--- src/rtl/hazard_unit.sv ---
// Pipeline hazard unit: load-use stall, branch flush and EX operand forwarding,
// with saturating stall/flush event counters and a one-cycle INIT bubble after reset.
//
// state | meaning
// INIT  | held in reset or first cycle after release; pipeline frozen and flushed
// RUN   | normal hazard detection and forwarding
module hazard_unit (
    input  logic        clk,
    input  logic        reset,
    input  logic [4:0]  Rs1D,
    input  logic [4:0]  Rs2D,
    input  logic [4:0]  Rs1E,
    input  logic [4:0]  Rs2E,
    input  logic [4:0]  RdE,
    input  logic [1:0]  ResultSrcE,
    input  logic [4:0]  RdM,
    input  logic        RegWriteM,
    input  logic [4:0]  RdW,
    input  logic        RegWriteW,
    input  logic        PCSrcE,
    input  logic        cnt_clr,
    output logic        StallF,
    output logic        StallD,
    output logic        FlushD,
    output logic        FlushE,
    output logic [1:0]  ForwardAE,
    output logic [1:0]  ForwardBE,
    output logic [15:0] stall_cnt,
    output logic [15:0] flush_cnt
);

    localparam logic INIT = 1'b0;
    localparam logic RUN  = 1'b1;

    logic state;
    logic lw_stall;

    always_ff @(posedge clk or posedge reset) begin
        if (reset) state <= INIT;
        else       state <= RUN;
    end

    assign lw_stall = (ResultSrcE == 2'b01) && (RdE != 5'd0) &&
                      ((RdE == Rs1D) || (RdE == Rs2D));

    // MEM result is newer than WB, so it wins when both target the same source
    function automatic logic [1:0] fwd_sel(input logic [4:0] src);
        if (RegWriteM && (RdM != 5'd0) && (RdM == src))      return 2'b10;
        else if (RegWriteW && (RdW != 5'd0) && (RdW == src)) return 2'b01;
        else                                                 return 2'b00;
    endfunction

    always_comb begin
        StallF    = 1'b1;
        StallD    = 1'b0;
        FlushD    = 1'b1;
        FlushE    = 1'b1;
        ForwardAE = 2'b00;
        ForwardBE = 2'b00;
        if (state == RUN) begin
            StallF    = lw_stall && !PCSrcE;
            StallD    = lw_stall && !PCSrcE;
            FlushD    = PCSrcE;
            FlushE    = lw_stall || PCSrcE;
            ForwardAE = fwd_sel(Rs1E);
            ForwardBE = fwd_sel(Rs2E);
        end
    end

    always_ff @(posedge clk or posedge reset) begin
        if (reset) begin
            stall_cnt <= 16'd0;
            flush_cnt <= 16'd0;
        end else if (cnt_clr) begin
            stall_cnt <= 16'd0;
            flush_cnt <= 16'd0;
        end else if (state == RUN) begin
            if (StallD && (stall_cnt != 16'hFFFF)) stall_cnt <= stall_cnt + 16'd1;
            if (PCSrcE && (flush_cnt != 16'hFFFF)) flush_cnt <= flush_cnt + 16'd1;
        end
    end

endmodule

--- config.mk ---
export PLATFORM = ihp-sg13g2
export DESIGN_NAME = hazard_unit
export DESIGN_NICKNAME = d
export VERILOG_FILES = /design/src/rtl/hazard_unit.sv
export SDC_FILE = /design/constraint.sdc
export NUM_CORES = 1
export LEC_CHECK = 0
export ABC_AREA = 1
export BUFFER_PORTS_ARGS = -buffer_cell sg13g2_buf_2
export CAP_MARGIN = 20
export CORE_UTILIZATION = 35
export CTS_CLUSTER_SIZE = 6
export DETAILED_ROUTE_END_ITERATION = 10
export PLACE_DENSITY_LB_ADDON = 0.08
export SYNTH_ARGS = -nofsm -noshare
export SYNTH_HDL_FRONTEND = slang
export SYNTH_SLANG_ARGS = --single-unit
--- constraint.sdc ---
create_clock -name clk -period 2 [get_ports clk]
set_input_delay 0.4 -clock clk [delete_from_list [all_inputs] [get_ports clk]]
set_output_delay 0.4 -clock clk [all_outputs]
set_load 0.1 [all_outputs]
# --- Yosys cells after proc, flatten, opt, wreduce, memory -nomap -nowiden ---
# Index checks and enable logic that the tools add are counted.
word_totals:
  word_cells: 52
  ff_bits: 33
  output_inout_bits: 40
  in_bits: 43
op_classes:
  eq_ne: 9
  n_mux: 16
  add_sub_neg: 2
  reduce_logical: 22
op_table:
  columns: ["cell", "count"]
  rows:
  - ["2-to-1 mux 16 bit", 6]
  - ["adder 16 x 1 -> 16 bit (second input constant)", 2]
  - ["inequality test 16 bit (second input constant)", 2]
  - ["equality test 5 bit", 6]
  - ["nonzero test 5 bit", 3]
  - ["logical AND 1 bit", 11]
  - ["2-to-1 mux 2 bit", 4]
  - ["2-to-1 mux 1 bit", 6]
  - ["nonzero test 2 bit", 3]
  - ["AND reduction 2 bit", 2]
  - ["equality test 2 x 1 -> 1 bit (second input constant)", 1]
  - ["logical OR 1 bit", 2]
  - ["zero test 1 bit", 1]

# --- Longest topological paths before layout ---
# Gate-level depths: netlist of run 1.
depth:
  ltp_word: 9
  ltp_mapped: 12
  ltp_nobuf: 12

# --- Worst setup path after synthesis of run 1 ---
# OpenSTA, ideal clock, no wires.
synth_path:
  kind: "input port to output port"
  start: "input port PCSrcE"
  end: "output port StallF"
  required_ps: 1600
  n_path_buf: 0
  slack_ps: -788
  path_stages: 5
  t_arrival_ps: 2388
  path_cell_list: "inv_1 > nand2_1 > nor2_1 > inv_1 > nand2_1"
synth_via:
  elab_chain_cells: 3
synth_rtl:
  columns: ["element", "line_no", "rtl"]
  rows:
  - ["from (decl)", "20", "input logic PCSrcE,"]
  - ["zero test 1 bit", "61", "StallF = lw_stall && !PCSrcE;"]
  - ["logical AND 1 bit", "61", null]
  - ["2-to-1 mux 1 bit", "60", "if (state == RUN) begin"]
  - ["to (decl)", "22", "output logic StallF,"]
# Every way passes these cells.

# --- Worst setup path in the final report of run 1 ---
layout_path:
  start: "input port RdE[1]"
  end: "output port StallF"
layout_via:
  elab_chain_cells: 5
  word_cells_on_any_way: 8
  cone_classes: "eq/ne (2); mux (1); reduce/logical (5)"
layout_rtl:
  columns: ["element", "line_no", "rtl"]
  rows:
  - ["from (decl)", "14", "input logic [4:0] RdE,"]
  - ["equality test 5 bit / nonzero test 5 bit (equally long branches)", "44, 43", null]
  - ["logical OR 1 bit / logical AND 1 bit (equally long branches)", "44, 43", null]
  - ["logical AND 1 bit *", "43", "assign lw_stall = (ResultSrcE == 2'b01) && (RdE != 5'd0) &&"]
  - ["logical AND 1 bit *", "61", null]
  - ["2-to-1 mux 1 bit *", "60", null]
# Every way passes the cells marked *; elsewhere a longest branch is shown, timed or not.

==> results.py, run 1 <==
metrics = {
    "timing": {
        "fmax_ghz": 0.5639,
        "hold_viol": 0,
        "fin_ws_ns": 0.2266,
        "fin_crit_sh": 0.8867,
        "drv_slew": 0,
        "worst_slew_pin_slew_ns": 0.2240,
        "tns_ns": 0,
        "holdWs_ns": 0.3075,
        "rsz0062_at_grt": "no",
        "setup_viol": 0,
        "max-slew-margin-rel": 0.9107,
        "period_minus_slack_ns": 1.773,
        "fin_skew_ns": 0.005556,
        "drv_fanout": 0,
    },
    "global_route": {
        "grt_antenna_before_repair": 0,
        "grt_pass1_vias": 2376,
        "grt_usage": 0.06421,
        "grt_pass1_wl_um": 15190,
        "grt_max_degree": 9,
        "grt_overflow": 0,
    },
    "drt": {
        "drtIter0Drc": 93,
        "drc": 0,
        "wl_per_cell_um": 21.87,
        "vias_per_cell": 5.330,
        "antenna_left": 0,
        "drt_wl_total_um": 9469,
        "vias": 2308,
        "dr.pass1.iters": 4,
    },
    "clocking": {
        "clk_pin_slew_worst_paths_ns": 0.04,
        "htreeDepth": 3,
        "cts_made_buffers": 9,
        "cts_tree": "built",
        "cts_root_buf": "buf_4",
        "clk_latency_ns": 0.23,
        "ctsHoldBuffers": 0,
        "cts.sink_count": 33,
        "cts.path.max_buffers": 2,
        "cts_resized": 0,
        "post_cts.repair.setup_buffers": 0,
    },
    "pwr": {
        "swShare": 0.1863,
        "pwr-share-clk": 0.249,
        "combPwrFrac": 0.104,
        "irDropWorstVdd_v": 0.004707,
        "power_density_nw_per_um2": 265.8,
        "seqPwrFrac": 0.647,
        "leakagePower_nw": 411.1,
        "p_sw_uw": 258.1,
        "intPower_mw": 1.127,
    },
    "critical_path": {
        "crit_path_frequent_cell": "buf_2",
        "crit_path_max_incr_delay_ns": 0.21,
        "worst-path-buf-inv": 3,
        "crit_arrival_ns": 1.37,
        "r2r_start": "flush_cnt[1]",
        "worstReg2RegEnd": "flush_cnt[11]",
        "crit_path_top_delay_cell": "buf_2",
        "end_kind": "output port",
        "critical_path_required_ns": 1.60,
        "r2r_setup_slack_ns": 0.29,
        "r2r_cells": 11,
        "path_cells": "buf_2 -> xnor2_1 -> nand4_1 -> o21ai_1 -> nand2_1 -> nor2_2 -> inv_1 -> nand2_2 -> buf_2",
        "path_class": "input port to output port",
        "start_kind": "input port",
        "crit_family": "buffers and inverters",
        "cp_max_fo": 3,
    },
    "layout": {
        "layout.cells.most_common_list": "buf_2 (84), nand2_1 (58), inv_1 (47)",
        "nets": 471,
        "postLayoutCoreUtil": 0.4520,
        "syn_to_final_growth_pct": 24.64,
        "drive_gt1_frac": 0.2679,
        "diodes": 0,
        "layout_commonest_cell": "buf_2",
    },
    "floorplan": {
        "tap_cells": 0,
        "io_pins": 83,
        "coreArea_sq_um": 11530,
        "die-area_sq_um": 20830,
        "start_util": 0.3626,
        "num_rows": 28,
        "fp.dieW_um": 144.3,
        "die_h_um": 144.3,
    },
    "hold_path": {
        "hold_start": "flush_cnt[15]",
        "hold_end": "flush_cnt[15]",
        "min_path_cells": 2,
        "holdCritPathClass": "register to register",
    },
    "yosys": {
        "avgSynthCellArea_sq_um": 13.15,
        "seq_area_frac_synth": 0.3866,
        "synthesis.area_sq_um": 4182,
        "syn_inst": 318,
        "yosysWarnings": 1,
        "syn_nets": 361,
        "ys_ff_latch": 33,
        "synth.distinct_cells": 26,
    },
    "placed_design": {
        "port_buffers": 82,
        "gp_congestion": 0.4744,
        "place_ws_ns": 0.2038,
        "hpwl_um": 7743,
    },
    "status": {
        "status": "finished clean",
    },
    "job": {
        "cap_violations": 0,
    },
}
==> tightest hold or removal path: cells and delay by family, from the launching register on <==
kind            cells  cell delay (ns)
compound gates      1             0.05
simple gates        1             0.03
flops               1             0.19
==> synth_stat cells <==
library cell	count	area, sq um
nand2_1	60	435.5
inv_1	40	217.7
nand3_1	35	317.5
dfrbpq_1	33	1617
nor2_1	27	196.0
nand4_1	18	196.0
nor3_1	17	154.2
xor2_1	15	217.7
xnor2_1	14	203.2
a21oi_1	12	108.9
nor2b_1	7	63.50
nand2b_1	6	54.43
nor3_2	6	97.98
nand2_2	5	54.43
buf_2	4	36.29
nor4_1	4	43.55
o21ai_1	4	36.29
buf_1	2	14.52
buf_8	2	47.17
and2_1	1	9.072
and3_1	1	12.70
buf_4	1	14.52
inv_2	1	7.258
or2_1	1	9.072
or2_2	1	10.89
tiehi	1	7.258
==> cell type report <==
class / count / area [sq um]
Clock buffer: 9 / 130.6
Clock inverter: 7 / 38.10
Fill cell: 749 / 6320
Inverter: 41 / 225.0
Multi-Input combinational cell: 234 / 2232
Sequential cell: 33 / 1628
Tie cell: 1 / 7.258
Timing Repair Buffer: 108 / 952.6
==> layer usage <==
layer	global-route usage	share of wire	routed length [um]	vias to the layer above
Metal1	-	-	-	1288
Metal2	0.1683	0.58	5523	1000
Metal3	0.09638	0.40	3812	20
Metal4	0.001315	0.014	133	0
Metal5	0	0	0	-
==> flip-flops by register name, indices dropped and copies added, names as in the netlist <==
signal and count:
stall_cnt 16, flush_cnt 16, state 1
==> power groups by stage <==
stage | Sequential [mW] | Clock [mW] | Combinational, mW
global placement | 0.907 | 0 | 0.144
detailed placement | 0.907 | 0 | 0.144
floorplan | 0.915 | 0 | 0.0780
global route | 0.896 | 0.388 | 0.158
finish | 0.897 | 0.345 | 0.144
CTS | 0.896 | 0.360 | 0.145
==> worst max path at each step <==
stage	depth (start not counted)	start	end	slack, ns
global route	11	flush_cnt[1]	flush_cnt[11]	0.09
floorplan	11	stall_cnt[3]	stall_cnt[10]	0.01
detailed placement	10	RdE[0]	StallF	0.20
CTS	9	RdE[1]	StallF	0.20
finish	9	RdE[1]	StallF	0.23
global placement	10	RdE[4]	StallF	0.21
==> cells by family (layout without fill, tap and decap cells) <==
family                 after synthesis  after routing  share of synthesized area
flip-flops                          33             33                     0.3866
XOR/XNOR                            29             29                     0.1007
buffers and inverters               50            165                    0.08069
other                                1              1                   0.001735
AO/OA/AOI/OAI                       16             16                    0.03471
AND/OR/NAND/NOR                    189            189                     0.3957
==> stage by stage <==
step | total power [mW] | instance area (sq um) | instances
final | 1.385 | 5213 | 433
after global routing | 1.442 | 5213 | 433
after CTS | 1.401 | 5213 | 433
after detailed placement | 1.052 | 5044 | 417
after global placement | 1.051 | 5044 | 417
after floorplan | 0.9928 | 4204 | 318
(Power assumes the default switching activity.)
==> run 2, diff against run 1 <==
--- a/config.mk
+++ b/config.mk
@@ -5,7 +5,7 @@
 export SDC_FILE = /design/constraint.sdc
 export NUM_CORES = 1
 export LEC_CHECK = 0
-export ABC_AREA = 1
+export ABC_AREA = 0
 export BUFFER_PORTS_ARGS = -buffer_cell sg13g2_buf_2
 export CAP_MARGIN = 20
 export CORE_UTILIZATION = 35
==> run 2 against run 1 <==
Count of clock-buffer cells in the layout unchanged. Clock power increased by 1%. Critical path depth decreased by 2. Clock skew decreased by 0.00094 ns. Final cell count decreased by 12%. Highest routed layer unchanged.
==> results.py, run 2 <==
metrics = {
    "status": {
        "status": "finished clean",
    },
    "hold_path": {
        "min_path_cells": 2,
        "hold_start": "flush_cnt[12]",
        "hold_end": "flush_cnt[12]",
        "holdCritPathClass": "register to register",
    },
    "yosys": {
        "synth.top_cell.area_share": 0.3932,
        "synth.largest_area_cell": "dfrbpq_1",
        "synthesis.area_sq_um": 4111,
        "yosysWarnings": 1,
        "avgSynthCellArea_sq_um": 15.12,
        "synth_flop_cell": "dfrbpq_1",
        "ys_ff_latch": 33,
        "syn_inst": 272,
        "yosysMostFrequentCell": "dfrbpq_1",
        "seq_area_frac_synth": 0.3932,
        "synthTopCellsByArea": "dfrbpq_1 (39%), xor2_1 (8.8%), o21ai_1 (4.6%), a21oi_1 (4.0%), mux2_1 (4.0%)",
        "synthTopCellsByCount": "dfrbpq_1 (33), xor2_1 (25), o21ai_1 (21)",
        "synth.distinct_cells": 31,
        "syn_nets": 315,
    },
    "job": {
        "cap_violations": 0,
    },
    "pwr": {
        "leakagePower_nw": 410.4,
        "total_power_mw": 1.397,
        "pwr-share-clk": 0.250,
        "combPwrFrac": 0.108,
        "swShare": 0.1923,
        "seqPwrFrac": 0.642,
        "irDropWorstVdd_v": 0.001801,
        "p_sw_uw": 268.6,
        "power_density_nw_per_um2": 274.2,
        "intPower_mw": 1.128,
    },
    "floorplan": {
        "num_rows": 28,
        "start_util": 0.3597,
        "die-area_sq_um": 20560,
        "io_pins": 83,
        "fp.dieW_um": 143.4,
        "coreArea_sq_um": 11430,
        "die_h_um": 143.4,
        "tap_cells": 0,
    },
    "placed_design": {
        "place_ws_ns": 0.2102,
        "port_buffers": 82,
        "place_area_sq_um": 4926,
        "gp_congestion": 0.4878,
        "place_inst": 363,
        "hpwl_um": 7622,
    },
    "timing": {
        "drv_fanout": 0,
        "fin_skew_ns": 0.004614,
        "drv_slew": 0,
        "setup_viol": 0,
        "fin_ws_ns": 0.2171,
        "worst_slew_pin_slew_ns": 0.3660,
        "tns_ns": 0,
        "holdWs_ns": 0.3107,
        "hold_viol": 0,
        "max-slew-margin-rel": 0.8541,
        "period_minus_slack_ns": 1.783,
        "fin_crit_sh": 0.8914,
        "rsz0062_at_grt": "no",
        "fmax_ghz": 0.5609,
    },
    "global_route": {
        "grt_usage": 0.06524,
        "grt_pass1_wl_um": 14980,
        "grt_pass1_vias": 2259,
        "grt_max_degree": 9,
        "grt_overflow": 0,
        "grt_antenna_before_repair": 0,
    },
    "critical_path": {
        "r2r_setup_slack_ns": 0.50,
        "cp_max_fo": 5,
        "r2r_cells": 6,
        "crit_arrival_ns": 1.38,
        "start_kind": "input port",
        "path_class": "input port to output port",
        "worstReg2RegEnd": "flush_cnt[3]",
        "critical_path_required_ns": 1.60,
        "r2r_start": "flush_cnt[11]",
        "end_kind": "output port",
    },
    "drt": {
        "wl_metal3_um": 3832,
        "drtIter0Drc": 105,
        "vias_per_cell": 5.715,
        "dr.pass1.iters": 4,
        "vias": 2166,
        "antenna_left": 0,
        "wl_per_cell_um": 24.94,
        "route.metal4.wl_um": 23,
        "metal2Wirelength_um": 5597,
        "drt_wl_total_um": 9454,
        "drc": 0,
    },
    "clocking": {
        "cts_resized": 0,
        "cts_tree": "built",
        "post_cts.repair.setup_buffers": 0,
        "htreeDepth": 3,
        "clk_latency_ns": 0.23,
        "cts_made_buffers": 9,
        "cts_root_buf": "buf_4",
        "ctsHoldBuffers": 0,
        "clk_pin_slew_worst_paths_ns": 0.04,
        "cts.path.max_buffers": 2,
        "cts.sink_count": 33,
    },
    "layout": {
        "syn_to_final_growth_pct": 23.92,
        "drive_gt1_frac": 0.2718,
        "layout_commonest_cell": "buf_2",
        "final_cells": 379,
        "fin_area_sq_um": 5095,
        "postLayoutCoreUtil": 0.4457,
        "diodes": 0,
        "nets": 417,
        "top_regs": "flush_cnt x16, stall_cnt x16, state x1",
        "layout.cells.most_common_list": "buf_2 (83), dfrbpq_1 (33), xor2_1 (25)",
    },
}
[run 2: worst max-delay path, cell delays in order]
cell and delay (ns):
buf_2 0.07, xor2_1 0.10, nor3_1 0.11, a22oi_1 0.20, nand2b_1 0.15, o21ai_1 0.11, buf_2 0.24
[run 2: logic make-up (layout without fill, tap and decap cells)]
| kind of cell | after synthesis | count (layout) | share of synthesized area |
|---|---|---|---|
| AND/OR/NAND/NOR | 133 | 133 | 0.3230 |
| AO/OA/AOI/OAI | 40 | 40 | 0.08869 |
| flip-flops | 33 | 33 | 0.3932 |
| buffers and inverters | 24 | 131 | 0.04060 |
| XOR/XNOR | 32 | 32 | 0.1130 |
| other | 1 | 1 | 0.001765 |
| multiplexers | 9 | 9 | 0.03972 |
[run 2: worst max path at each step]
stage / to / depth (start not counted) / slack (ns) / from
4_1_cts: StallF / 7 / 0.21 / RdE[4]
3_3_place_gp: StallF / 7 / 0.21 / RdE[4]
5_1_grt: StallF / 7 / 0.11 / RdE[4]
2_1_floorplan: StallF / 7 / -0.12 / RdE[4]
6_report: StallF / 7 / 0.22 / RdE[4]
3_5_place_dp: StallF / 7 / 0.21 / RdE[4]
[run 2: power by group through the flow]
| stage | clock (mW) | combinational (mW) | sequential, mW |
|---|---|---|---|
| final | 0.349 | 0.151 | 0.898 |
| after detailed placement | 0 | 0.152 | 0.908 |
| after global routing | 0.386 | 0.165 | 0.897 |
| after global placement | 0 | 0.150 | 0.909 |
| after CTS | 0.360 | 0.152 | 0.897 |
| after floorplan | 0 | 0.0827 | 0.916 |
[run 2: final cells by class]
cell class	count	area (sq um)
multi-input cells	214	2342
clock buffers	9	130.6
repair buffers	101	883.6
tie cells	1	7.258
inverters	14	76.20
flip-flops and latches	33	1617
clock inverters	7	38.10
fillers	744	6336
[run 2: per-layer routing]
metal / vias to the layer above / part of all wire / global-route usage
Metal1: 1208 / - / -
Metal2: 952 / 0.59 / 0.1758
Metal3: 6 / 0.41 / 0.09465
Metal4: 0 / 0.0024 / 0
Metal5: - / 0 / 0
==> run 3, diff against run 2 <==
--- a/config.mk
+++ b/config.mk
@@ -6,11 +6,11 @@
 export NUM_CORES = 1
 export LEC_CHECK = 0
 export ABC_AREA = 0
-export BUFFER_PORTS_ARGS = -buffer_cell sg13g2_buf_2
 export CAP_MARGIN = 20
 export CORE_UTILIZATION = 35
 export CTS_CLUSTER_SIZE = 6
 export DETAILED_ROUTE_END_ITERATION = 10
+export DONT_BUFFER_PORTS = 1
 export PLACE_DENSITY_LB_ADDON = 0.08
 export SYNTH_ARGS = -nofsm -noshare
 export SYNTH_HDL_FRONTEND = slang
==> run 3 against run 2 <==
Sequential share of layout area increased by 3.3 points. Via count decreased by 5.0%. Final cell count decreased by 13%. Clock skew decreased by 0.0011 ns. Combinational power decreased by 30%. Highest routed layer unchanged.
==> results.py, run 3 (same netlist as run 2, synthesis figures left out) <==
metrics = {
    "timing": {
        "fin_crit_sh": 0.8397,
        "setup_viol": 0,
        "drv_slew": 0,
        "holdWs_ns": 0.2214,
        "fmax_ghz": 0.5955,
        "worst_slew_pin_slew_ns": 0.4916,
        "drv_fanout": 0,
        "max-slew-margin-rel": 0.8039,
        "period_minus_slack_ns": 1.679,
        "hold_viol": 0,
        "tns_ns": 0,
        "rsz0062_at_grt": "no",
        "fin_skew_ns": 0.003499,
    },
    "critical_path": {
        "crit_end": "StallF",
        "start_kind": "input port",
        "path_class": "input port to output port",
        "startpoint": "RdE[4]",
        "r2r_setup_slack_ns": 0.55,
        "worstReg2RegEnd": "stall_cnt[10]",
        "critical_path_required_ns": 1.60,
        "r2r_cells": 5,
        "r2r_start": "stall_cnt[3]",
        "end_kind": "output port",
        "cp_max_fo": 5,
        "crit_arrival_ns": 1.28,
    },
    "placed_design": {
        "gp_congestion": 0.4774,
        "hpwl_um": 7290,
        "port_buffers": 0,
    },
    "clocking": {
        "cts_resized": 0,
        "clk_latency_ns": 0.23,
        "ctsHoldBuffers": 0,
        "cts.path.max_buffers": 2,
        "cts_made_buffers": 9,
        "cts_root_buf": "buf_4",
        "cts_tree": "built",
        "htreeDepth": 3,
        "clk_pin_slew_worst_paths_ns": 0.04,
        "post_cts.repair.setup_buffers": 0,
        "cts.sink_count": 33,
    },
    "layout": {
        "syn_to_final_growth_pct": 12.40,
        "nets": 368,
        "final-seq-area_sq_um": 1617,
        "drive_gt1_frac": 0.08182,
        "nFillCells": 755,
        "layout.cells.most_common_list": "buf_1 (45), dfrbpq_1 (33), xor2_1 (25)",
        "postLayoutCoreUtil": 0.4043,
        "diodes": 0,
        "top_regs": "flush_cnt x16, stall_cnt x16, state x1",
        "multi_input_area_sq_um": 2342,
        "layout_commonest_cell": "buf_1",
    },
    "pwr": {
        "combPwrFrac": 0.078,
        "seqPwrFrac": 0.665,
        "leakagePower_nw": 433.7,
        "swShare": 0.1779,
        "total_power_mw": 1.346,
        "pwr-share-clk": 0.257,
        "intPower_mw": 1.107,
        "power_density_nw_per_um2": 291.4,
        "p_sw_uw": 239.5,
        "irDropWorstVdd_v": 0.001992,
    },
    "drt": {
        "wl_per_cell_um": 27.54,
        "wl_metal3_um": 3749,
        "drt_wl_total_um": 9088,
        "vias": 2058,
        "vias_per_cell": 6.236,
        "dr.pass1.iters": 4,
        "drc": 0,
        "drtIter0Drc": 96,
        "route.metal4.wl_um": 49,
        "antenna_left": 0,
        "metal2Wirelength_um": 5289,
    },
    "global_route": {
        "grt_max_degree": 39,
        "grt_pass1_wl_um": 14150,
        "grt_antenna_before_repair": 0,
        "grt_overflow": 0,
        "grt_pass1_vias": 2135,
        "grt_usage": 0.06241,
    },
    "floorplan": {
        "num_rows": 28,
        "coreArea_sq_um": 11430,
        "die-area_sq_um": 20560,
        "start_util": 0.3597,
        "die_h_um": 143.4,
        "io_pins": 83,
        "fp.dieW_um": 143.4,
        "tap_cells": 0,
    },
    "hold_path": {
        "holdCritPathClass": "input port to register",
    },
    "job": {
        "cap_violations": 0,
    },
    "status": {
        "status": "finished clean",
    },
}
==> run 3: changes by cell type in the layout (fill, tap and decap cells not counted) <==
cell   change
buf_1     +27
buf_8      +1
buf_2     -78
buf_4      +1
==> run 3: per-layer routing <==
layer   global-route usage  part of all wire
Metal2              0.1581              0.58
Metal3             0.09728              0.41
Metal4            0.001363            0.0054
Metal5                   0                 0
==> run 3: metrics by stage <==
stage	setup slack (ns)	area [sq um]	cells
after global routing	0.2041	4621	330
after global placement	0.3116	4453	314
after floorplan	-0.1218	4151	272
after CTS	0.2855	4621	330
after detailed placement	0.2854	4453	314
final	0.3207	4621	330
==> run 3: critical path: stages <==
cell,delay (ns)
xor2_1,0.09
nor3_1,0.11
a22oi_1,0.18
nand2b_1,0.14
o21ai_1,0.19
buf_8,0.16
==> run 3: how the worst min path moves through the flow <==
stage	start	end	slack [ns]	depth (start not counted)
5_1_grt	cnt_clr	stall_cnt[0]	0.21	1
2_1_floorplan	state	flush_cnt[1]	0.43	3
3_5_place_dp	flush_cnt[1]	flush_cnt[1]	0.33	2
4_1_cts	cnt_clr	stall_cnt[0]	0.22	1
6_report	cnt_clr	stall_cnt[13]	0.22	1
3_3_place_gp	flush_cnt[1]	flush_cnt[1]	0.32	2
==> run 3: power by group through the flow <==
| stage | clock [mW] | combinational [mW] | sequential (mW) |
|---|---|---|---|
| after global placement | 0 | 0.104 | 0.907 |
| final | 0.346 | 0.105 | 0.896 |
| after floorplan | 0 | 0.0827 | 0.916 |
| after CTS | 0.354 | 0.105 | 0.896 |
| after detailed placement | 0 | 0.105 | 0.907 |
| after global routing | 0.387 | 0.115 | 0.895 |
==> run 3: area by class of cell <==
class	instances	area share
multi-input combinational	214	0.5069
tie	1	0.001570
sequential	33	0.3498
clock inverter	7	0.008245
inverter	14	0.01649
timing repair buffer	52	0.08873
clock buffer	9	0.02827
